This run uses the ASAP7 PDK with modified .lib files. The gates' delay, capacitance and power values were changed, so the results differ from those of the original ASAP7. The other PDK files (.lef, .gds, wire RC) are unchanged.

--- src/rtl/fetch_unit_if.sv ---
// Fetch-unit bus: instruction-memory request/response plus the issue handshake
// toward the U-type execute stage and its next-PC command.
interface fetch_unit_if;
  localparam int unsigned XLEN  = 32;
  localparam int unsigned OP_W  = 7;
  localparam int unsigned IMM_W = 20;
  localparam int unsigned RD_W  = 5;

  logic              imem_req;
  logic [XLEN-1:0]   imem_addr;
  logic              imem_ack;
  logic [XLEN-1:0]   imem_data;
  logic [OP_W-1:0]   op;
  logic [IMM_W-1:0]  in;
  logic [RD_W-1:0]   rd;
  logic [XLEN-1:0]   pcvalue;
  logic              valid;
  logic              ready;
  logic [1:0]        pcop;
  logic [XLEN-1:0]   target;
  logic              fetch_err;

  modport master (
    output imem_req, imem_addr, op, in, rd, pcvalue, valid, fetch_err,
    input  imem_ack, imem_data, ready, pcop, target
  );

  modport slave (
    input  imem_req, imem_addr, op, in, rd, pcvalue, valid, fetch_err,
    output imem_ack, imem_data, ready, pcop, target
  );
endinterface

--- src/rtl/fetch_unit.sv ---
// Single-issue instruction fetch: IDLE -> FETCH -> ISSUE -> UPDATE loop with
// ack timeout/retry, backpressured issue and a registered next-PC command.
module fetch_unit #(
  parameter logic [31:0] RESET_PC = 32'h0000_0000,
  parameter int unsigned MAX_WAIT = 15
) (
  input logic          clk,
  input logic          rst,
  fetch_unit_if.master bus
);

  localparam int unsigned XLEN   = 32;
  localparam int unsigned WAIT_W = (MAX_WAIT < 2) ? 1 : $clog2(MAX_WAIT);
  localparam logic [XLEN-1:0]   PC_RST    = RESET_PC & 32'hFFFF_FFFC;
  localparam logic [WAIT_W-1:0] WAIT_LAST = WAIT_W'(MAX_WAIT - 1);

  typedef enum logic [1:0] {IDLE, FETCH, ISSUE, UPDATE} state_e;

  state_e            state_q, state_d;
  logic [XLEN-1:0]   pc_q, pc_d;
  logic [XLEN-1:0]   npc_q, npc_d;
  logic [WAIT_W-1:0] wait_q, wait_d;
  logic              retry_q, retry_d;
  logic              err_q, err_d;
  logic              valid_q, valid_d;
  logic [6:0]        op_q, op_d;
  logic [19:0]       imm_q, imm_d;
  logic [4:0]        rd_q, rd_d;
  logic [XLEN-1:0]   pcval_q, pcval_d;
  logic              req_c;
  logic              ack_hit_c;
  logic              hs_c;

  always_ff @(posedge clk or posedge rst) begin
    if (rst) state_q <= IDLE;
    else     state_q <= state_d;
  end

  always_comb begin
    state_d = state_q;
    unique case (state_q)
      IDLE:   state_d = FETCH;
      FETCH:  if (ack_hit_c) state_d = ISSUE;
      ISSUE:  if (hs_c) state_d = UPDATE;
      UPDATE: state_d = FETCH;
      default: state_d = IDLE;
    endcase
  end

  // Request is withdrawn for the single retry cycle after a timeout.
  always_comb begin
    req_c     = 1'b0;
    ack_hit_c = 1'b0;
    hs_c      = 1'b0;
    if (state_q == FETCH && !retry_q) req_c = 1'b1;
    if (req_c && bus.imem_ack) ack_hit_c = 1'b1;
    if (state_q == ISSUE && bus.ready) hs_c = 1'b1;
  end

  assign bus.imem_req  = req_c;
  assign bus.imem_addr = pc_q;
  assign bus.valid     = valid_q;
  assign bus.op        = op_q;
  assign bus.in        = imm_q;
  assign bus.rd        = rd_q;
  assign bus.pcvalue   = pcval_q;
  assign bus.fetch_err = err_q;

  always_comb begin
    pc_d    = pc_q;
    npc_d   = npc_q;
    wait_d  = wait_q;
    retry_d = 1'b0;
    err_d   = err_q;
    valid_d = valid_q;
    op_d    = op_q;
    imm_d   = imm_q;
    rd_d    = rd_q;
    pcval_d = pcval_q;
    unique case (state_q)
      FETCH: begin
        if (ack_hit_c) begin
          op_d    = bus.imem_data[6:0];
          rd_d    = bus.imem_data[11:7];
          imm_d   = bus.imem_data[31:12];
          pcval_d = pc_q;
          valid_d = 1'b1;
          wait_d  = '0;
        end else if (req_c) begin
          if (wait_q == WAIT_LAST) begin
            wait_d  = '0;
            retry_d = 1'b1;
            err_d   = 1'b1;
          end else begin
            wait_d = wait_q + WAIT_W'(1);
          end
        end
      end
      ISSUE: begin
        // Next PC is resolved at the handshake and committed in UPDATE.
        if (hs_c) begin
          valid_d = 1'b0;
          case (bus.pcop)
            2'b01:   npc_d = bus.target & 32'hFFFF_FFFC;
            2'b10:   npc_d = pc_q;
            default: npc_d = pc_q + 32'd4;
          endcase
        end
      end
      UPDATE: pc_d = npc_q;
      default: ;
    endcase
  end

  always_ff @(posedge clk or posedge rst) begin
    if (rst) begin
      pc_q    <= PC_RST;
      npc_q   <= PC_RST;
      wait_q  <= '0;
      retry_q <= 1'b0;
      err_q   <= 1'b0;
      valid_q <= 1'b0;
      op_q    <= '0;
      imm_q   <= '0;
      rd_q    <= '0;
      pcval_q <= '0;
    end else begin
      pc_q    <= pc_d;
      npc_q   <= npc_d;
      wait_q  <= wait_d;
      retry_q <= retry_d;
      err_q   <= err_d;
      valid_q <= valid_d;
      op_q    <= op_d;
      imm_q   <= imm_d;
      rd_q    <= rd_d;
      pcval_q <= pcval_d;
    end
  end

endmodule

--- src/flat_wrapper.sv ---
// flat-port wrapper written by rule: the top's interface ports become plain ports
module fetch_unit_flat 
#(
  parameter logic [31:0] RESET_PC = 32'h0000_0000,
  parameter int unsigned MAX_WAIT = 15
)
  (clk, rst, bus_imem_req, bus_imem_addr, bus_op, bus_in, bus_rd, bus_pcvalue, bus_valid, bus_fetch_err, bus_imem_ack, bus_imem_data, bus_ready, bus_pcop, bus_target);
  fetch_unit_if bus_i ();
  input logic clk;
  input logic rst;
  output wire logic [$bits(bus_i.imem_req)-1:0] bus_imem_req;
  output wire logic [$bits(bus_i.imem_addr)-1:0] bus_imem_addr;
  output wire logic [$bits(bus_i.op)-1:0] bus_op;
  output wire logic [$bits(bus_i.in)-1:0] bus_in;
  output wire logic [$bits(bus_i.rd)-1:0] bus_rd;
  output wire logic [$bits(bus_i.pcvalue)-1:0] bus_pcvalue;
  output wire logic [$bits(bus_i.valid)-1:0] bus_valid;
  output wire logic [$bits(bus_i.fetch_err)-1:0] bus_fetch_err;
  input wire logic [$bits(bus_i.imem_ack)-1:0] bus_imem_ack;
  input wire logic [$bits(bus_i.imem_data)-1:0] bus_imem_data;
  input wire logic [$bits(bus_i.ready)-1:0] bus_ready;
  input wire logic [$bits(bus_i.pcop)-1:0] bus_pcop;
  input wire logic [$bits(bus_i.target)-1:0] bus_target;
  assign bus_imem_req = bus_i.imem_req;
  assign bus_imem_addr = bus_i.imem_addr;
  assign bus_op = bus_i.op;
  assign bus_in = bus_i.in;
  assign bus_rd = bus_i.rd;
  assign bus_pcvalue = bus_i.pcvalue;
  assign bus_valid = bus_i.valid;
  assign bus_fetch_err = bus_i.fetch_err;
  assign bus_i.imem_ack = bus_imem_ack;
  assign bus_i.imem_data = bus_imem_data;
  assign bus_i.ready = bus_ready;
  assign bus_i.pcop = bus_pcop;
  assign bus_i.target = bus_target;
  fetch_unit #(.RESET_PC(RESET_PC), .MAX_WAIT(MAX_WAIT)) u_core (.clk(clk), .rst(rst), .bus(bus_i));
endmodule
--- config.mk ---
export PLATFORM = asap7
export DESIGN_NAME = fetch_unit_flat
export DESIGN_NICKNAME = d
export VERILOG_FILES = /design/src/rtl/fetch_unit_if.sv /design/src/rtl/fetch_unit.sv /design/src/flat_wrapper.sv
export SDC_FILE = /design/constraint.sdc
export NUM_CORES = 1
export LEC_CHECK = 0
export BC_NLDM_LIB_FILES = /design/modified/asap7sc7p5t_AO_RVT_FF_nldm_211120.lib /design/modified/asap7sc7p5t_INVBUF_RVT_FF_nldm_220122.lib /design/modified/asap7sc7p5t_OA_RVT_FF_nldm_211120.lib /design/modified/asap7sc7p5t_SIMPLE_RVT_FF_nldm_211120.lib /design/modified/asap7sc7p5t_SEQ_RVT_FF_nldm_220123.lib
export BUFFER_PORTS_ARGS = -buffer_cell BUFx2_ASAP7_75t_R
export CAP_MARGIN = 15
export CORE_ASPECT_RATIO = 1.1
export CORE_UTILIZATION = 56
export CORNER = BC
export DETAILED_ROUTE_END_ITERATION = 8
export PLACE_DENSITY = 0.89
export SYNTH_ARGS = -nofsm -noshare
export SYNTH_HDL_FRONTEND = slang
export SYNTH_SLANG_ARGS = --single-unit
--- constraint.sdc ---
# times in ps, capacitances in fF
create_clock -name clk -period 460 [get_ports clk]
set_input_delay 46 -clock clk [delete_from_list [all_inputs] [get_ports clk]]
set_output_delay 46 -clock clk [all_outputs]
set_load 3 [all_outputs]
--- asap7_excerpts/config.mk ---
# Some lines of asap7/config.mk
# A value set with ?= is a default, which the design's own settings replace.
export DONT_USE_CELLS          = *x1p*_ASAP7* *xp*_ASAP7*
export DONT_USE_CELLS          += SDF* ICG*
export IO_PLACER_H             ?= M4
export IO_PLACER_V             ?= M5
export MIN_ROUTING_LAYER       ?= M2
export MIN_CLK_ROUTING_LAYER   ?= M4
export MAX_ROUTING_LAYER       ?= M7
--- asap7_excerpts/tech.lef ---
# Some lines of asap7/lef/asap7_tech_1x_201209.lef
LAYER M2
  TYPE ROUTING ;
  DIRECTION HORIZONTAL ;
  WIDTH 0.018 ;
  PITCH 0.045 0.036 ;
END M2
LAYER M3
  TYPE ROUTING ;
  DIRECTION VERTICAL ;
  PITCH 0.036 ;
  WIDTH 0.018 ;
END M3
LAYER M4
  TYPE ROUTING ;
  DIRECTION HORIZONTAL ;
  PITCH 0.048 ;
  WIDTH 0.024 ;
END M4
LAYER M5
  TYPE ROUTING ;
  DIRECTION VERTICAL ;
  PITCH 0.048 ;
  WIDTH 0.024 ;
END M5
LAYER M6
  TYPE ROUTING ;
  DIRECTION HORIZONTAL ;
  PITCH 0.064 ;
  WIDTH 0.032 ;
END M6
LAYER M7
  TYPE ROUTING ;
  DIRECTION VERTICAL ;
  PITCH 0.064 ;
  WIDTH 0.032 ;
  TYPE ROUTING ;
  DIRECTION VERTICAL ;
END M7
# Some lines of asap7/lef/asap7sc7p5t_28_R_1x_220121a.lef
SITE asap7sc7p5t
  CLASS CORE ;
  SIZE 0.054 BY 0.270 ;
END asap7sc7p5t
--- asap7_excerpts/setRC.tcl ---
# Some lines of asap7/setRC.tcl
# kohm/um and fF/um, for estimates until the routed wires are extracted.
set_layer_rc -layer M2 -resistance 4.62311E-02 -capacitance 1.84542E-01
set_layer_rc -layer M3 -resistance 3.63251E-02 -capacitance 1.53955E-01
set_layer_rc -layer M4 -resistance 2.03083E-02 -capacitance 1.89434E-01
set_layer_rc -layer M5 -resistance 1.93005E-02 -capacitance 1.71593E-01
set_layer_rc -layer M6 -resistance 1.18619E-02 -capacitance 1.76146E-01
set_layer_rc -layer M7 -resistance 1.25311E-02 -capacitance 1.47030E-01
set_wire_rc -signal -resistance 3.23151E-02 -capacitance 1.73323E-01
set_wire_rc -clock -resistance 5.13971E-02 -capacitance 1.44549E-01
--- asap7_excerpts/modified/cells.lib ---
/* Modified .lib (not the original ASAP7 values) */
/* An excerpt, not the whole library; the values are the modified ones that the flow read. It holds,
   for a selection of cell families, the type with the most instances after synthesis of run 1. It
   also covers part of the worst setup path after synthesis of run 1. Some of that path's arcs have
   their delay table, with only the index points near the path's slews and loads. Further tables are
   examples, with their first few index points only. All files have the units and conditions of the
   first. Everything else is left out. */
/* /design/modified/asap7sc7p5t_AO_RVT_FF_nldm_211120.lib (modified) */
library (asap7sc7p5t_AO_RVT_FF_nldm_211120) {
  delay_model : table_lookup;
  capacitive_load_unit (1,ff);
  leakage_power_unit : "1pW";
  time_unit : "1ps";
  voltage_unit : "1V";
  nom_voltage : 0.77;
  lu_table_template (delay_template_7x7_x1) {
    variable_1 : input_net_transition;
    variable_2 : total_output_net_capacitance;
  }
  cell (AO21x1_ASAP7_75t_R) {
    area : 0.08748;
    leakage_power () {
      value : 72.9934;
    }
    pin (Y) {
      direction : output;
      function : "(A1 * A2) + (B)";
      timing () {
        related_pin : "A1";
        timing_sense : positive_unate;
        timing_type : combinational;
        cell_rise (delay_template_7x7_x1) {
          index_1 ("5, 10");
          index_2 ("0.72, 1.44");
          values ( \
            "7.99858, 9.47414", \
            "8.5681, 10.0461" \
          );
        }
      }
    }
    pin (A1) {
      direction : input;
      capacitance : 0.613808;
    }
    pin (A2) {
      direction : input;
      capacitance : 0.627831;
    }
    pin (B) {
      direction : input;
      capacitance : 0.628118;
    }
  }
}
/* /design/modified/asap7sc7p5t_INVBUF_RVT_FF_nldm_220122.lib (modified) */
library (asap7sc7p5t_INVBUF_RVT_FF_nldm_211120) {
  lu_table_template (delay_template_7x7_x1) {
    variable_1 : input_net_transition;
    variable_2 : total_output_net_capacitance;
  }
  power_lut_template (power_template_7x7_x1) {
    variable_1 : input_transition_time;
    variable_2 : total_output_net_capacitance;
  }
  cell (BUFx2_ASAP7_75t_R) {
    area : 0.0729;
    leakage_power () {
      value : 66.9735;
    }
    pin (Y) {
      direction : output;
      function : "A";
      timing () {
        related_pin : "A";
        timing_sense : positive_unate;
        timing_type : combinational;
        cell_rise (delay_template_7x7_x1) {
          index_1 ("5, 10, 20");
          index_2 ("1.44, 2.88");
          values ( \
            "10.2664, 12.1166", \
            "11.5, 13.3455", \
            "13.6862, 15.5202" \
          );
        }
      }
    }
    pin (A) {
      direction : input;
      capacitance : 0.54819;
    }
  }
  cell (INVx1_ASAP7_75t_R) {
    area : 0.04374;
    leakage_power () {
      value : 16.3081;
    }
    pin (Y) {
      direction : output;
      function : "!A";
      timing () {
        related_pin : "A";
        timing_sense : negative_unate;
        timing_type : combinational;
        cell_rise (delay_template_7x7_x1) {
          index_1 ("5, 10");
          index_2 ("0.72, 1.44");
          values ( \
            "5.61139, 7.74504", \
            "7.20825, 9.56193" \
          );
        }
      }
      internal_power () {
        related_pin : "A";
        rise_power (power_template_7x7_x1) {
          index_1 ("5, 10");
          index_2 ("0.72, 1.44, 2.88");
          values ( \
            "0.129575, 0.13345, 0.13663", \
            "0.124758, 0.12709, 0.129451" \
          );
        }
      }
    }
    pin (A) {
      direction : input;
      capacitance : 0.60167;
    }
  }
}
/* /design/modified/asap7sc7p5t_OA_RVT_FF_nldm_211120.lib (modified) */
library (asap7sc7p5t_OA_RVT_FF_nldm_211120) {
  lu_table_template (delay_template_7x7_x1) {
    variable_1 : input_net_transition;
    variable_2 : total_output_net_capacitance;
  }
  power_lut_template (power_template_7x7_x1) {
    variable_1 : input_transition_time;
    variable_2 : total_output_net_capacitance;
  }
  cell (OA21x2_ASAP7_75t_R) {
    area : 0.10206;
    leakage_power () {
      value : 81.6912;
    }
    pin (Y) {
      direction : output;
      function : "(A1 * B) + (A2 * B)";
      timing () {
        related_pin : "A2";
        timing_sense : positive_unate;
        timing_type : combinational;
        cell_rise (delay_template_7x7_x1) {
          index_1 ("10, 20, 40");
          index_2 ("1.44, 2.88, 5.76");
          values ( \
            "15.597, 17.9837, 22.0878", \
            "18.1597, 20.5401, 24.6461", \
            "21.6657, 24.1083, 28.2786" \
          );
        }
      }
      internal_power () {
        related_pin : "B";
        when : "(!A1 * A2)";
        rise_power (power_template_7x7_x1) {
          index_1 ("5, 10");
          index_2 ("1.44, 2.88");
          values ( \
            "0.119394, 0.124919", \
            "0.11615, 0.121308" \
          );
        }
      }
    }
    pin (A1) {
      direction : input;
      capacitance : 0.587439;
    }
    pin (A2) {
      direction : input;
      capacitance : 0.616065;
    }
    pin (B) {
      direction : input;
      capacitance : 0.604505;
    }
  }
  cell (OAI21x1_ASAP7_75t_R) {
    area : 0.11664;
    pin (Y) {
      direction : output;
      function : "(!A1 * !A2) + (!B)";
      timing () {
        related_pin : "A2";
        timing_sense : negative_unate;
        timing_type : combinational;
        cell_rise (delay_template_7x7_x1) {
          index_1 ("20, 40");
          index_2 ("0.72, 1.44, 2.88");
          values ( \
            "9.98496, 12.0299, 15.8003", \
            "12.4734, 14.9706, 19.3391" \
          );
        }
      }
    }
    pin (A1) {
      direction : input;
      capacitance : 1.17725;
    }
    pin (A2) {
      direction : input;
      capacitance : 1.02497;
    }
    pin (B) {
      direction : input;
      capacitance : 1.30995;
    }
  }
}
/* /design/modified/asap7sc7p5t_SIMPLE_RVT_FF_nldm_211120.lib (modified) */
library (asap7sc7p5t_SIMPLE_RVT_FF_nldm_250407) {
  lu_table_template (delay_template_7x7) {
    variable_1 : input_net_transition;
    variable_2 : total_output_net_capacitance;
  }
  cell (AND2x2_ASAP7_75t_R) {
    area : 0.08748;
    cell_leakage_power : 64.8865;
    leakage_power () {
      value : 64.8865;
    }
    pin (Y) {
      direction : output;
      function : "(A * B)";
    }
    pin (A) {
      direction : input;
      capacitance : 0.752151;
    }
    pin (B) {
      direction : input;
      capacitance : 0.767425;
    }
  }
  cell (AND5x1_ASAP7_75t_R) {
    area : 0.11664;
    pin (Y) {
      direction : output;
      function : "(A * B * C * D * E)";
      timing () {
        related_pin : "D";
        timing_sense : positive_unate;
        timing_type : combinational;
        cell_rise (delay_template_7x7) {
          index_1 ("10, 20, 40");
          index_2 ("5.76, 11.52");
          values ( \
            "44.1195, 60.212", \
            "45.4568, 61.5287", \
            "47.5973, 63.7237" \
          );
        }
      }
    }
    pin (A) {
      direction : input;
      capacitance : 0.752489;
    }
    pin (B) {
      direction : input;
      capacitance : 0.692982;
    }
    pin (C) {
      direction : input;
      capacitance : 0.691103;
    }
    pin (D) {
      direction : input;
      capacitance : 0.690674;
    }
    pin (E) {
      direction : input;
      capacitance : 0.745339;
    }
  }
  cell (MAJx2_ASAP7_75t_R) {
    area : 0.13122;
    cell_leakage_power : 78.106;
    leakage_power () {
      value : 78.106;
    }
    pin (Y) {
      direction : output;
      function : "(A * B) + (A * C) + (B * C)";
      timing () {
        related_pin : "A";
        timing_sense : positive_unate;
        timing_type : combinational;
        cell_rise (delay_template_7x7) {
          index_1 ("5, 10, 20");
          index_2 ("1.44, 2.88");
          values ( \
            "11.3871, 13.1489", \
            "12.3768, 14.1358", \
            "14.3345, 16.0883" \
          );
        }
      }
    }
    pin (A) {
      direction : input;
      capacitance : 0.798708;
    }
    pin (B) {
      direction : input;
      capacitance : 1.51335;
    }
    pin (C) {
      direction : input;
      capacitance : 1.30324;
    }
  }
  cell (NAND2x1_ASAP7_75t_R) {
    area : 0.08748;
    cell_leakage_power : 55.4973;
    leakage_power () {
      value : 55.4973;
    }
    pin (Y) {
      direction : output;
      function : "(!A) + (!B)";
      timing () {
        related_pin : "A";
        timing_sense : negative_unate;
        timing_type : combinational;
        cell_rise (delay_template_7x7) {
          index_1 ("5, 10");
          index_2 ("0.72, 1.44, 2.88");
          values ( \
            "7.67739, 9.65963, 13.5128", \
            "9.30004, 11.2941, 15.1735" \
          );
        }
      }
    }
    pin (A) {
      direction : input;
      capacitance : 1.26241;
    }
    pin (B) {
      direction : input;
      capacitance : 1.26424;
    }
  }
  cell (NOR2x1_ASAP7_75t_R) {
    area : 0.08748;
    cell_leakage_power : 27.065;
    leakage_power () {
      value : 27.065;
    }
    pin (Y) {
      direction : output;
      function : "(!A * !B)";
      timing () {
        related_pin : "A";
        timing_sense : negative_unate;
        timing_type : combinational;
        cell_rise (delay_template_7x7) {
          index_1 ("5, 10, 20");
          index_2 ("0.72, 1.44");
          values ( \
            "5.69748, 7.28375", \
            "6.72087, 8.35777", \
            "8.03932, 9.99096" \
          );
        }
      }
    }
    pin (A) {
      direction : input;
      capacitance : 1.38359;
    }
    pin (B) {
      direction : input;
      capacitance : 1.40232;
    }
  }
  cell (OR3x1_ASAP7_75t_R) {
    area : 0.08748;
    cell_leakage_power : 36.4034;
    leakage_power () {
      value : 36.4034;
    }
    pin (Y) {
      direction : output;
      function : "(A) + (B) + (C)";
    }
    pin (A) {
      direction : input;
      capacitance : 0.83673;
    }
    pin (B) {
      direction : input;
      capacitance : 0.784879;
    }
    pin (C) {
      direction : input;
      capacitance : 0.827223;
    }
  }
  cell (OR4x1_ASAP7_75t_R) {
    area : 0.10206;
    pin (Y) {
      direction : output;
      function : "(A) + (B) + (C) + (D)";
      timing () {
        related_pin : "C";
        timing_sense : positive_unate;
        timing_type : combinational;
        cell_fall (delay_template_7x7) {
          index_1 ("20, 40, 80");
          index_2 ("2.88, 5.76, 11.52");
          values ( \
            "31.0173, 37.9913, 50.4177", \
            "33.7827, 40.8309, 53.2861", \
            "38.0746, 45.2681, 57.9631" \
          );
        }
      }
    }
    pin (A) {
      direction : input;
      capacitance : 0.84087;
    }
    pin (B) {
      direction : input;
      capacitance : 0.785466;
    }
    pin (C) {
      direction : input;
      capacitance : 0.783788;
    }
    pin (D) {
      direction : input;
      capacitance : 0.806967;
    }
  }
  cell (OR5x1_ASAP7_75t_R) {
    area : 0.11664;
    pin (Y) {
      direction : output;
      function : "(A) + (B) + (C) + (D) + (E)";
      timing () {
        related_pin : "D";
        timing_sense : positive_unate;
        timing_type : combinational;
        cell_fall (delay_template_7x7) {
          index_1 ("10, 20, 40");
          index_2 ("2.88, 5.76");
          values ( \
            "35.4369, 42.9201", \
            "36.8892, 44.3737", \
            "39.3948, 46.8862" \
          );
        }
      }
    }
    pin (A) {
      direction : input;
      capacitance : 0.726195;
    }
    pin (B) {
      direction : input;
      capacitance : 0.668772;
    }
    pin (C) {
      direction : input;
      capacitance : 0.666207;
    }
    pin (D) {
      direction : input;
      capacitance : 0.666726;
    }
    pin (E) {
      direction : input;
      capacitance : 0.718911;
    }
  }
  cell (TIEHIx1_ASAP7_75t_R) {
    area : 0.04374;
    cell_leakage_power : 0.908088;
    leakage_power () {
      value : 0.908088;
    }
    pin (H) {
      direction : output;
      function : "1";
    }
  }
  cell (XNOR2x2_ASAP7_75t_R) {
    area : 0.16038;
    cell_leakage_power : 78.7262;
    leakage_power () {
      value : 78.7262;
    }
    pin (Y) {
      direction : output;
      function : "(A * B) + (!A * !B)";
      timing () {
        related_pin : "A";
        timing_sense : non_unate;
        timing_type : combinational;
        cell_rise (delay_template_7x7) {
          index_1 ("5, 10, 20");
          index_2 ("1.44, 2.88, 5.76");
          values ( \
            "12.8559, 14.2617, 16.7856", \
            "13.5722, 14.9814, 17.5027", \
            "14.826, 16.2333, 18.7612" \
          );
        }
      }
    }
    pin (A) {
      direction : input;
      capacitance : 0.984838;
    }
    pin (B) {
      direction : input;
      capacitance : 0.923049;
    }
  }
}
/* /design/modified/asap7sc7p5t_SEQ_RVT_FF_nldm_220123.lib (modified) */
library (asap7sc7p5t_SEQ_RVT_FF_nldm_220123) {
  lu_table_template (delay_template_7x7) {
    variable_1 : input_net_transition;
    variable_2 : total_output_net_capacitance;
  }
  power_lut_template (passive_power_template_7x1) {
    variable_1 : input_transition_time;
  }
  cell (DFFASRHQNx1_ASAP7_75t_R) {
    area : 0.37908;
    leakage_power () {
      value : 179.231;
    }
    pin (QN) {
      direction : output;
      function : "IQN";
      timing () {
        related_pin : "CLK";
        timing_sense : non_unate;
        timing_type : rising_edge;
        cell_fall (delay_template_7x7) {
          index_1 ("5, 10");
          index_2 ("2.88, 5.76");
          values ( \
            "50.9647, 61.465", \
            "52.641, 63.1381" \
          );
        }
      }
    }
    pin (CLK) {
      direction : input;
      capacitance : 0.603782;
      internal_power () {
        when : "(!D * !RESETN * !SETN * !QN)";
        rise_power (passive_power_template_7x1) {
          index_1 ("5, 10");
          values ( \
            "0.19401, 0.191203" \
          );
        }
      }
    }
    pin (D) {
      direction : input;
      capacitance : 0.748115;
    }
    pin (RESETN) {
      direction : input;
      capacitance : 0.963491;
    }
    pin (SETN) {
      direction : input;
      capacitance : 1.39735;
    }
    ff (IQN,IQNN) {
      clear : "!SETN";
      clocked_on : "CLK";
      next_state : "!D";
      preset : "!RESETN";
    }
  }
}
The following results are with the modified .lib, not the original.
* The excerpt's cells in the synthesized netlist of run 1 *
instances and area
  library cell      count  area of all instances (um^2)
  DFFASRHQNx1       137    51.934
  OA21x2            117    11.941
  INVx1             117    5.118
  NAND2x1           58     5.074
  OR3x1             52     4.549
  AO21x1            49     4.287
  BUFx2             44     3.208
  OR4x1             15     1.531
  OAI21x1           12     1.400
  XNOR2x2           9      1.443
  AND2x2            9      0.787
  OR5x1             7      0.816
  NOR2x1            4      0.350
  MAJx2             3      0.394
  AND5x1            1      0.117
  TIEHIx1           1      0.044
  other types (20)  76     9.769
  total             711    102.760

* Worst setup path after synthesis of run 1, arc by arc *
No wires, ideal clock.

start of the path
  path type = flip-flop to flip-flop
  clock arrival at the launching flip-flop = 0.0 ps

arc by arc
  library cell  arc        edge in and out  input transition (ps)  fanout  load capacitance (fF)  cell delay (ps)  output arrival (ps)
  DFFASRHQNx1   CLK -> QN  rise -> fall     0.0                    5       4.69                   55.9             55.9
  OR4x1         C -> Y     fall -> fall     38.6                   8       6.59                   42.4             98.3
  OR5x1         D -> Y     fall -> fall     33.8                   4       3.47                   40.1             138.5
  OAI21x1       A2 -> Y    fall -> rise     22.5                   1       0.69                   10.2             148.7
  AND5x1        D -> Y     rise -> rise     13.0                   1       0.62                   30.2             178.9
  OA21x2        A2 -> Y    rise -> rise     12.5                   1       0.75                   15.1             194.0

at the end point
  arrival = 194.0 ps
  required time = 444.0 ps
  slack = 250.1 ps

The following results are with the modified .lib, not the original.
==> impl_metrics.csv, run 1 <==
group,metric,value,unit
floorplanning,dieWidth,14.9,microns
placement,gp_congestion,0.552,
routing,via_count,7832,
floorplanning,die_h,16.2,microns
synth,ys_warn_count,1,
floorplanning,initial_core_util,0.569,
clocking,cts_buffers,17,
sta,drv_slew,0,
sta,setup_viol,0,
clocking,htree_levels,4,
global_routing,grt_pass1_wl,3640,microns
layout,antenna_cells,0,
layout,n_fill_cell,929,
routing,wl_m2,762,microns
critical_path,critical_path.max_fanout,38,
clocking,cts-hold-fix-buffers,0,
run,cap_violations,0,
routing,viasPerCell,7.07,
pwr,p_leak,47.2,nW
clocking,cts_root_buf,"BUFx4",
critical_path,slowest_delay,86,ps
synth,synth_cell_types,36,
critical_path,slowest_stage,"NAND2x1",
layout,final_area,127,sq um
synth,ys.flop_type,"DFFASRHQNx1",
routing,drt_iter0_markers,243,
routing,wl_m4,309,microns
clocking,post-cts-setup-buffer-count,0,
clocking,cts-resized-gates,0,
layout,drive_above_1_share,0.358,
clocking,clk_latency,49,ps
layout,multi_input_area,42.1,sq um
worst_hold_path,hp-class,"in -> async",
routing,antenna_left,0,
pwr,power.density,15400,nW/um^2
synth,synthArstFlopShare,1.00,
sta,relSlewSlack,0.358,
synth,postSynthCellCount,711,
clocking,cts_sinks,137,
layout,layout.nets,1061,
floorplanning,num_rows,52,
global_routing,grt_pass1_vias,7274,
critical_path,worstPathRequired,490,ps
routing,wl_per_cell,2.04,microns
sta,finClkSkew,4.75,ps
placement,post-place-ws,151,ps
global_routing,grt_max_degree,67,
sta,min_period,319,ps
sta,setup_slack,141,ps
routing,wl,2260,microns
pwr,ir_drop,4.87,mV
placement,dpl_cell_area,121,sq um
critical_path,cp-start-kind,"register",
clocking,clkSlewWorstSetupHoldPaths,11,ps
sta,final.setup.tns,0,ps
layout,layout_commonest_cell,"BUFx2",
global_routing,grt_use_total,0.115,
sta,max_freq,3140,MHz
floorplanning,die_area,242,sq um
placement,io_buffers,166,
layout,area_growth,23.4,%
floorplanning,core,180,sq um
pwr,p_total,1.96,mW
critical_path,endpoint_kind,"register",
sta,finalCritPeriodShare,0.693,
sta,hold_viol_final,0,
synth,avgSynthCellArea,0.145,sq um
sta,rsz0062_at_grt,"no",
clocking,clock_path_buffers,2,
synth,ys_ff_latch,137,
synth,synth-seq-area-share,0.505,
sta,worst_slew_pin_slew,206,ps
layout,final_cell_mix,"166 x BUFx2, 137 x DFFASRHQNx1, 137 x TIEHIx1",
layout,regArea,51.9,sq um
status,status,"finished clean",
placement,dp_hpwl,1570,microns
critical_path,arrival,349,ps
routing,m3_length,1120,microns
critical_path,crit_chain,"INVx1 > OR3x1 > BUFx3 > INVx1 > BUFx3 > NAND2x1 > OA21x2",
routing,drc_errors,0,
critical_path,crit_type,"reg -> reg",
synth,synth_area,103,sq um
floorplanning,io_pins,169,
clocking,tritoncts,"built",
routing,first_pass_iters,4,
global_routing,grt-ovfl-total,0,
==> per-stage QoR <==
step | instances | hold WS, ps | utilization
3_3_place_gp | 1075 | 40.1 | 0.670
3_5_place_dp | 1075 | 40.8 | 0.670
5_1_grt | 1107 | 3.03 | 0.703
2_1_floorplan | 847 | 39.3 | -
6_report | 1107 | 5.02 | 0.703
4_1_cts | 1106 | 4.67 | 0.701
==> synthesized netlist by cell type, types with 4 or more instances <==
| master | count | share of area |
|---|---|---|
| AO21x1 | 49 | 0.042 |
| OR2x2 | 5 | 0.0043 |
| XNOR2x2 | 9 | 0.014 |
| OR4x1 | 15 | 0.015 |
| AOI21x1 | 7 | 0.0079 |
| NAND2x1 | 58 | 0.049 |
| BUFx2 | 44 | 0.031 |
| AO221x1 | 17 | 0.024 |
| INVx1 | 117 | 0.050 |
| AO32x1 | 6 | 0.0068 |
| NOR2x1 | 4 | 0.0034 |
| OA21x2 | 117 | 0.12 |
| OR3x1 | 52 | 0.044 |
| OA211x2 | 7 | 0.0079 |
| AND2x2 | 9 | 0.0077 |
| AOI22x1 | 6 | 0.0085 |
| OAI21x1 | 12 | 0.014 |
| AND3x1 | 6 | 0.0051 |
| DFFASRHQNx1 | 137 | 0.51 |
| OR5x1 | 7 | 0.0079 |
==> kinds of logic (layout without fill, tap and decap cells) <==
kind of cell               after synthesis  count (layout)  share of synthesized area
AOI/OAI and AO/OA                      231             231                      0.243
xor gates and xnor gates                11              11                     0.0173
adders and majority gates                3               3                    0.00383
buffers and inverters                  165             321                     0.0850
DFF                                    137             137                      0.505
other                                    1             137                   0.000426
and+or+nand+nor                        163             163                      0.145
==> registers in the layout (all words and copies together), names as in the netlist <==
register and flops:
u_core.npc_q 32, u_core.bus.op 7, u_core.bus.rd 5, u_core.retry_q 1, u_core.bus.valid 1, u_core.state_q 2
u_core.bus.fetch_err 1, u_core.bus.imem_addr 32, u_core.wait_q 4, u_core.bus.in 20, u_core.bus.pcvalue 32
==> metal layers <==
layer	vias up	GRT usage
M1	2828	-
M2	4287	0.256
M3	615	0.231
M4	100	0.0494
M5	2	0.0293
M6	0	0
M7	-	0
==> critical path: cells and delay by family, from the launching register on <==
family                 cells  cell delay [ps]
AOI/OAI and AO/OA          1               31
buffers and inverters      4               92
DFF                        1               61
and+or+nand+nor            2               99
==> path summary, 6_finish.rpt <==
| path | start | to | slack, ps | depth (start not counted) |
|---|---|---|---|---|
| max in group asynchronous | rst | u_core.bus.imem_addr[11] | 381 | 3 |
| min in group clk | bus_target[24] | u_core.npc_q[24] | 6 | 3 |
| setup / recovery | u_core.state_q[1] | u_core.bus.in[16] | 141 | 7 |
| hold reg to reg | u_core.npc_q[14] | u_core.npc_q[14] | 41 | 1 |
| setup reg to reg | u_core.state_q[1] | u_core.bus.in[16] | 141 | 7 |
| hold / removal | rst | u_core.bus.imem_addr[26] | 5 | 2 |
==> area by class of cell <==
class / count / area share
clock buffer: 18 / 0.0291
clock inverter: 13 / 0.0153
inverter: 117 / 0.0406
multi-input combinational: 408 / 0.332
sequential: 137 / 0.409
tap: 104 / 0.0239
tie: 137 / 0.0472
timing repair buffer: 173 / 0.103
==> power breakdown <==
group / switching [mW] / leakage (nW) / internal, mW
registers: 0.154 / 15.9 / 0.447
clock network: 0.210 / 3.13 / 0.135
logic: 0.676 / 28.2 / 0.335
total: 1.04 / 47.2 / 0.917
No activity file was read; power rests on OpenSTA's default activity.
==> run 2, diff against run 1 <==
--- a/config.mk
+++ b/config.mk
@@ -5,14 +5,15 @@
 export SDC_FILE = /design/constraint.sdc
 export NUM_CORES = 1
 export LEC_CHECK = 0
+export ABC_AREA = 1
 export BC_NLDM_LIB_FILES = /design/modified/asap7sc7p5t_AO_RVT_FF_nldm_211120.lib /design/modified/asap7sc7p5t_INVBUF_RVT_FF_nldm_220122.lib /design/modified/asap7sc7p5t_OA_RVT_FF_nldm_211120.lib /design/modified/asap7sc7p5t_SIMPLE_RVT_FF_nldm_211120.lib /design/modified/asap7sc7p5t_SEQ_RVT_FF_nldm_220123.lib
 export BUFFER_PORTS_ARGS = -buffer_cell BUFx2_ASAP7_75t_R
 export CAP_MARGIN = 15
 export CORE_ASPECT_RATIO = 1.1
-export CORE_UTILIZATION = 56
+export CORE_UTILIZATION = 51
 export CORNER = BC
 export DETAILED_ROUTE_END_ITERATION = 8
-export PLACE_DENSITY = 0.89
+export PLACE_DENSITY = 0.86
 export SYNTH_ARGS = -nofsm -noshare
 export SYNTH_HDL_FRONTEND = slang
 export SYNTH_SLANG_ARGS = --single-unit
==> constraint.sdc (replaced) <==
# times in ps, capacitances in fF
create_clock -name clk -period 260 [get_ports clk]
set_input_delay 26 -clock clk [delete_from_list [all_inputs] [get_ports clk]]
set_output_delay 26 -clock clk [all_outputs]
set_load 3 [all_outputs]
The following results are with the modified .lib, not the original.
==> impl_metrics.csv, run 2 <==
group,metric,value,unit
global_routing,grt_pass1_vias,7762,
routing,wl,2440,microns
synth,synth_comb_area_leader,"compound AO/OA/AOI/OAI gates",
sta,rsz0062_at_grt,"no",
clocking,clk_latency,49,ps
worst_hold_path,hp-class,"in -> reg",
critical_path,crit_type,"reg -> reg",
synth,synth_cell_types,31,
layout,regArea,51.9,sq um
critical_path,critical_path.max_fanout,8,
floorplanning,io_pins,169,
placement,dp_hpwl,1720,microns
synth,synth_compound_area_frac,0.237,
floorplanning,num_rows,56,
layout,layout_commonest_cell,"BUFx2",
layout,multi_input_area,45.9,sq um
critical_path,cp-start-kind,"register",
floorplanning,initial_core_util,0.519,
routing,via_count,8354,
layout,drive_above_1_share,0.337,
synth,ys_warn_count,1,
clocking,cts_sinks,137,
routing,drc_errors,0,
floorplanning,core,210,sq um
pwr,power.density,25100,nW/um^2
pwr,ir_drop,7.40,mV
clocking,clock_path_buffers,2,
routing,viasPerCell,6.53,
routing,first_pass_iters,4,
clocking,tritoncts,"built",
clocking,htree_levels,4,
critical_path,worstPathRequired,292,ps
run,cap_violations,0,
critical_path,slowest_delay,69,ps
layout,layout.nets,1224,
layout,final_cell_mix,"261 x BUFx2, 137 x DFFASRHQNx1, 137 x TIEHIx1",
status,status,"finished clean",
global_routing,grt_pass1_wl,3850,microns
layout,antenna_cells,0,
synth,yosys.area_share.xor_xnor,0.00589,
sta,relSlewSlack,0.688,
global_routing,m3_usage,0.222,
floorplanning,die_h,17.3,microns
synth,synth_top_area_frac,0.477,
synth,synthTopCellsByCount,"137 x DFFASRHQNx1, 131 x INVx1, 99 x AO21x1, 88 x NOR2x1, 53 x NAND2x1",
synth,ys_ff_latch,137,
layout,n_fill_cell,1053,
synth,synth_area,109,sq um
sta,drv_slew,0,
routing,wl_per_cell,1.91,microns
sta,setup_viol,0,
global_routing,grt_use_total,0.108,
synth,synth-seq-area-share,0.477,
global_routing,busiest_layer,"M2",
critical_path,crit_chain,"NOR2x2 > NAND2x2 > NOR2x2 > NAND2x2 > OAI21x1 > INVx2 > AOI21x1 > AOI21x1",
clocking,cts_root_buf,"BUFx4",
routing,antenna_left,0,
global_routing,use_m4,0.0339,
sta,finClkSkew,3.68,ps
sta,min_period,210,ps
critical_path,endpoint_kind,"register",
pwr,p_total,3.49,mW
sta,final.setup.tns,0,ps
synth,synthArstFlopShare,1.00,
clocking,cts_buffers,17,
synth,postSynthCellCount,782,
pwr,p_leak,52.3,nW
clocking,clkSlewWorstSetupHoldPaths,10,ps
placement,io_buffers,166,
layout,area_growth,28.1,%
floorplanning,die_area,276,sq um
clocking,cts-resized-gates,0,
synth,synth.largest_area_cell,"DFFASRHQNx1",
floorplanning,dieWidth,15.9,microns
critical_path,arrival,242,ps
sta,max_freq,4760,MHz
global_routing,grt_max_degree,44,
global_routing,grt-ovfl-total,0,
synth,avgSynthCellArea,0.139,sq um
routing,drt_iter0_markers,182,
sta,hold_viol_final,0,
placement,gp_congestion,0.560,
synth,ys.flop_type,"DFFASRHQNx1",
synth,synth-simple-area-share,0.178,
critical_path,reg2reg_setup_slack,50,ps
sta,finalCritPeriodShare,0.809,
critical_path,slowest_stage,"DFFASRHQNx1",
sta,worst_slew_pin_slew,99.8,ps
synth,synthTopCellsByArea,"DFFASRHQNx1 48%, AO21x1 8.0%, NOR2x1 7.1%, AOI21x1 5.4%, INVx1 5.3%",
synth,yosysMostFrequentCell,"DFFASRHQNx1",
synth,synth_fa_ha_area_frac,0,
global_routing,globalRoutem2Util,0.245,
[run 2: what timing repair did]
action	CTS	global route
hold endpoints to repair	96	12
setup buffers	0	0
hold buffers	83	12
endpoints found under the setup margin	0	0
[run 2: worst paths after layout]
path / startpoint / to / cells past startpoint
hold reg to reg: u_core.npc_q[19] / u_core.npc_q[19] / 1
setup reg to reg: u_core.bus.imem_addr[2] / u_core.npc_q[25] / 8
min in group asynchronous: rst / u_core.bus.pcvalue[23] / 4
max in group asynchronous: rst / u_core.bus.imem_addr[6] / 5
hold / removal: bus_target[18] / u_core.npc_q[18] / 5
setup / recovery: u_core.bus.imem_addr[2] / u_core.npc_q[25] / 8
[run 2: metrics by stage]
step | util | instance area, sq um | setup slack, ps | hold WS (ps) | instances
after floorplan | - | 115 | 72.2 | 23.5 | 918
after global placement | 0.606 | 127 | 58.2 | 33.5 | 1152
after detailed placement | 0.606 | 127 | 56.3 | 33.6 | 1152
after CTS | 0.660 | 138 | 50.4 | 0.00707 | 1267
after global routing | 0.664 | 139 | 44.5 | 0.276 | 1279
final | 0.664 | 139 | 49.7 | 1.24 | 1279
[run 2: cell families after synthesis]
| logic type | Yosys count |
|---|---|
| XOR/XNOR | 4 |
| flip-flops | 137 |
| buffers and inverters | 199 |
| AO/OA/AOI/OAI | 230 |
| AND/OR/NAND/NOR | 211 |
| other | 1 |
[run 2: where the power goes]
group / switching (mW) / leakage (nW) / internal [mW]
clock: 0.367 / 3.13 / 0.238
sequential: 0.293 / 15.3 / 0.755
combinational: 1.32 / 33.8 / 0.522
total: 1.98 / 52.3 / 1.52
[run 2: routing by layer]
metal / wire length (microns) / share of wire
M2: 799 / 0.33
M3: 1230 / 0.50
M4: 312 / 0.13
M5: 93 / 0.038
M6: 2 / 0.00082
M7: 0 / 0
[run 2: area by class of cell]
class	instances	share of cell area
inverter	137	0.0440
sequential	137	0.373
tap	112	0.0234
timing repair buffer	279	0.150
tie	137	0.0430
clock buffer	18	0.0265
multi-input combinational	445	0.330
clock inverter	14	0.0112
[run 2: worst max-delay path: cells and delay by family (launching register included)]
family          cells  cell delay, ps
flops               1              69
compound gates      3              21
buf+inv             1               7
simple gates        4              90
==> run 3, diff against run 2 <==
==> constraint.sdc (replaced) <==
# times in ps, capacitances in fF
create_clock -name clk -period 170 [get_ports clk]
set_input_delay 17 -clock clk [delete_from_list [all_inputs] [get_ports clk]]
set_output_delay 17 -clock clk [all_outputs]
set_load 3 [all_outputs]
The following results are with the modified .lib, not the original.
==> impl_metrics.csv, run 3 (synthesis results as in run 2) <==
group,metric,value,unit
clocking,cts_buffers,17,
routing,antenna_left,0,
floorplanning,num_rows,56,
critical_path,crit_chain,"NOR2x1 > NAND2x2 > NOR2x2 > BUFx4f > AND2x2 > AOI21x1 > AOI21x1 > AOI21x1",
sta,worst_slew_pin_slew,66.5,ps
critical_path,reg2reg_depth,8,
critical_path,crit_type,"reg -> reg",
critical_path,cpMostUsedCell,"AOI21x1",
clocking,cts_sinks,137,
critical_path,reg2reg_to,"u_core.npc_q[27]",
layout,final_area,156,sq um
floorplanning,die_h,17.3,microns
routing,viasPerCell,6.53,
layout,layout_commonest_cell,"BUFx2",
critical_path,slowest_delay,53,ps
critical_path,arrival,204,ps
routing,drt_iter0_markers,216,
clocking,cts_root_buf,"BUFx4",
floorplanning,die_area,276,sq um
worst_hold_path,hold_end,"u_core.bus.in[10]",
layout,area_growth,43.2,%
layout,drive_above_1_share,0.429,
global_routing,grt_pass1_wl,4290,microns
worst_hold_path,min_from,"bus_imem_data[22]",
critical_path,worstPathRequired,202,ps
routing,via_count,9423,
floorplanning,core,210,sq um
floorplanning,io_pins,169,
sta,final.setup.tns,-12.1,ps
pwr,ir_drop,10.9,mV
sta,drv_slew,0,
sta,rsz0062_at_grt,"yes",
floorplanning,initial_core_util,0.519,
clocking,clock_path_buffers,2,
critical_path,critical_path.max_fanout,5,
layout,final_cell_mix,"331 x BUFx2, 137 x DFFASRHQNx1, 137 x TIEHIx1",
critical_path,cp-start-kind,"register",
placement,gp_congestion,0.557,
clocking,tritoncts,"built",
sta,min_period,172,ps
global_routing,grt_max_degree,41,
sta,setup_slack,-2.35,ps
layout,layout.nets,1387,
sta,finalCritPeriodShare,1.01,
critical_path,r2r-start,"u_core.bus.imem_addr[5]",
critical_path,slowest_stage,"DFFASRHQNx1",
pwr,p_seq_frac,0.245,
pwr,p_sw,3.27,mW
clocking,clkSlewWorstSetupHoldPaths,11,ps
layout,antenna_cells,0,
worst_hold_path,whs_path_depth,5,
routing,wl,2790,microns
pwr,pwr-share-comb,0.591,
sta,hold_viol_final,0,
pwr,power_frac_clock,0.164,
sta,relSlewSlack,0.792,
pwr,p_leak,63.1,nW
status,status,"finished with violations",
status,violations,"setup timing",
clocking,clk_latency,51,ps
critical_path,reg2reg_setup_slack,-2,ps
floorplanning,dieWidth,15.9,microns
placement,dp_hpwl,1820,microns
sta,setup_viol,10,
sta,max_freq,5800,MHz
worst_hold_path,hp-class,"in -> reg",
global_routing,grt-ovfl-total,0,
pwr,p_int,2.58,mW
clocking,htree_levels,4,
routing,wl_per_cell,1.94,microns
sta,finClkSkew,5.98,ps
global_routing,grt_pass1_vias,8642,
pwr,power.density,37500,nW/um^2
placement,io_buffers,166,
routing,drc_errors,0,
placement,dpl_cell_area,133,sq um
run,cap_violations,0,
global_routing,grt_use_total,0.121,
pwr,swShare,0.560,
routing,first_pass_iters,4,
critical_path,endpoint_kind,"register",
-- run 3: cell count changes in the layout (fill, tap and decap cells not counted), sizes merged --
cell,before,now
BUF,297,458
CKINVDC,2,6
INV,149,146
NAND2,59,60
-- run 3: worst max-delay path by stage --
stage | startpoint | endpoint | depth (start not counted)
2_1_floorplan | u_core.bus.imem_addr[4] | u_core.npc_q[11] | 7
3_3_place_gp | u_core.bus.imem_addr[14] | u_core.npc_q[17] | 7
3_5_place_dp | u_core.bus.imem_addr[14] | u_core.npc_q[17] | 7
4_1_cts | u_core.state_q[0] | u_core.wait_q[2] | 7
5_1_grt | u_core.bus.imem_addr[5] | u_core.npc_q[21] | 8
6_report | u_core.bus.imem_addr[5] | u_core.npc_q[27] | 8
-- run 3: final cells by class --
class,instances,area [sq um]
fillers,825,54.0
flip-flops and latches,137,51.9
multi-input cells,446,46.7
repair buffers,441,35.7
inverters,137,6.24
tie cells,137,5.99
clock buffers,17,3.37
well taps,112,3.27
clock inverters,15,2.70
-- run 3: critical path, delay by kind of cell (launching register included) --
| family | cells | cell delay [ps] |
|---|---|---|
| AOI/OAI and AO/OA | 3 | 18 |
| buffers and inverters | 1 | 15 |
| DFF | 1 | 53 |
| and+or+nand+nor | 4 | 65 |
-- run 3: timing repair --
item | CTS | global route
setup endpoints to repair | 24 | 98
setup buffers | 19 | 14
hold buffers | 160 | 7
resized for setup | 7 | 26
pin swaps | 10 | 15
cloned | 0 | 1
endpoints found under the hold margin | 200 | 7
-- run 3: power by group through the flow --
| stage | sequential, mW | combinational (mW) | clock [mW] |
|---|---|---|---|
| 2_1_floorplan | 1.40 | 2.47 | 0 |
| 3_3_place_gp | 1.48 | 3.07 | 0 |
| 3_5_place_dp | 1.49 | 3.10 | 0 |
| 4_1_cts | 1.44 | 3.30 | 0.960 |
| 5_1_grt | 1.46 | 3.60 | 0.999 |
| 6_report | 1.44 | 3.46 | 0.957 |
-- run 3: layer usage --
| metal | routed length [microns] | GRT usage | vias to the layer above |
|---|---|---|---|
| M3 | 1480 | 0.261 | 822 |
| M5 | 85 | 0.0298 | 2 |
| M2 | 859 | 0.267 | 5056 |
| M4 | 370 | 0.0344 | 105 |
| M7 | 1 | 0 | - |
| M1 | - | - | 3436 |
| M6 | 0 | 0 | 2 |
-- run 3: per-stage QoR --
stage / util / power [mW] / cells / worst slack (ps) / hold slack (ps)
final: 0.743 / 5.85 / 1442 / -2.35 / 1.70
after global routing: 0.743 / 6.06 / 1442 / -6.91 / -0.134
after CTS: 0.728 / 5.70 / 1420 / -0.609 / 0.0170
after detailed placement: 0.635 / 4.59 / 1209 / 0.400 / 23.7
after global placement: 0.635 / 4.54 / 1209 / 2.71 / 24.4
after floorplan: - / 3.87 / 918 / -0.984 / 14.5
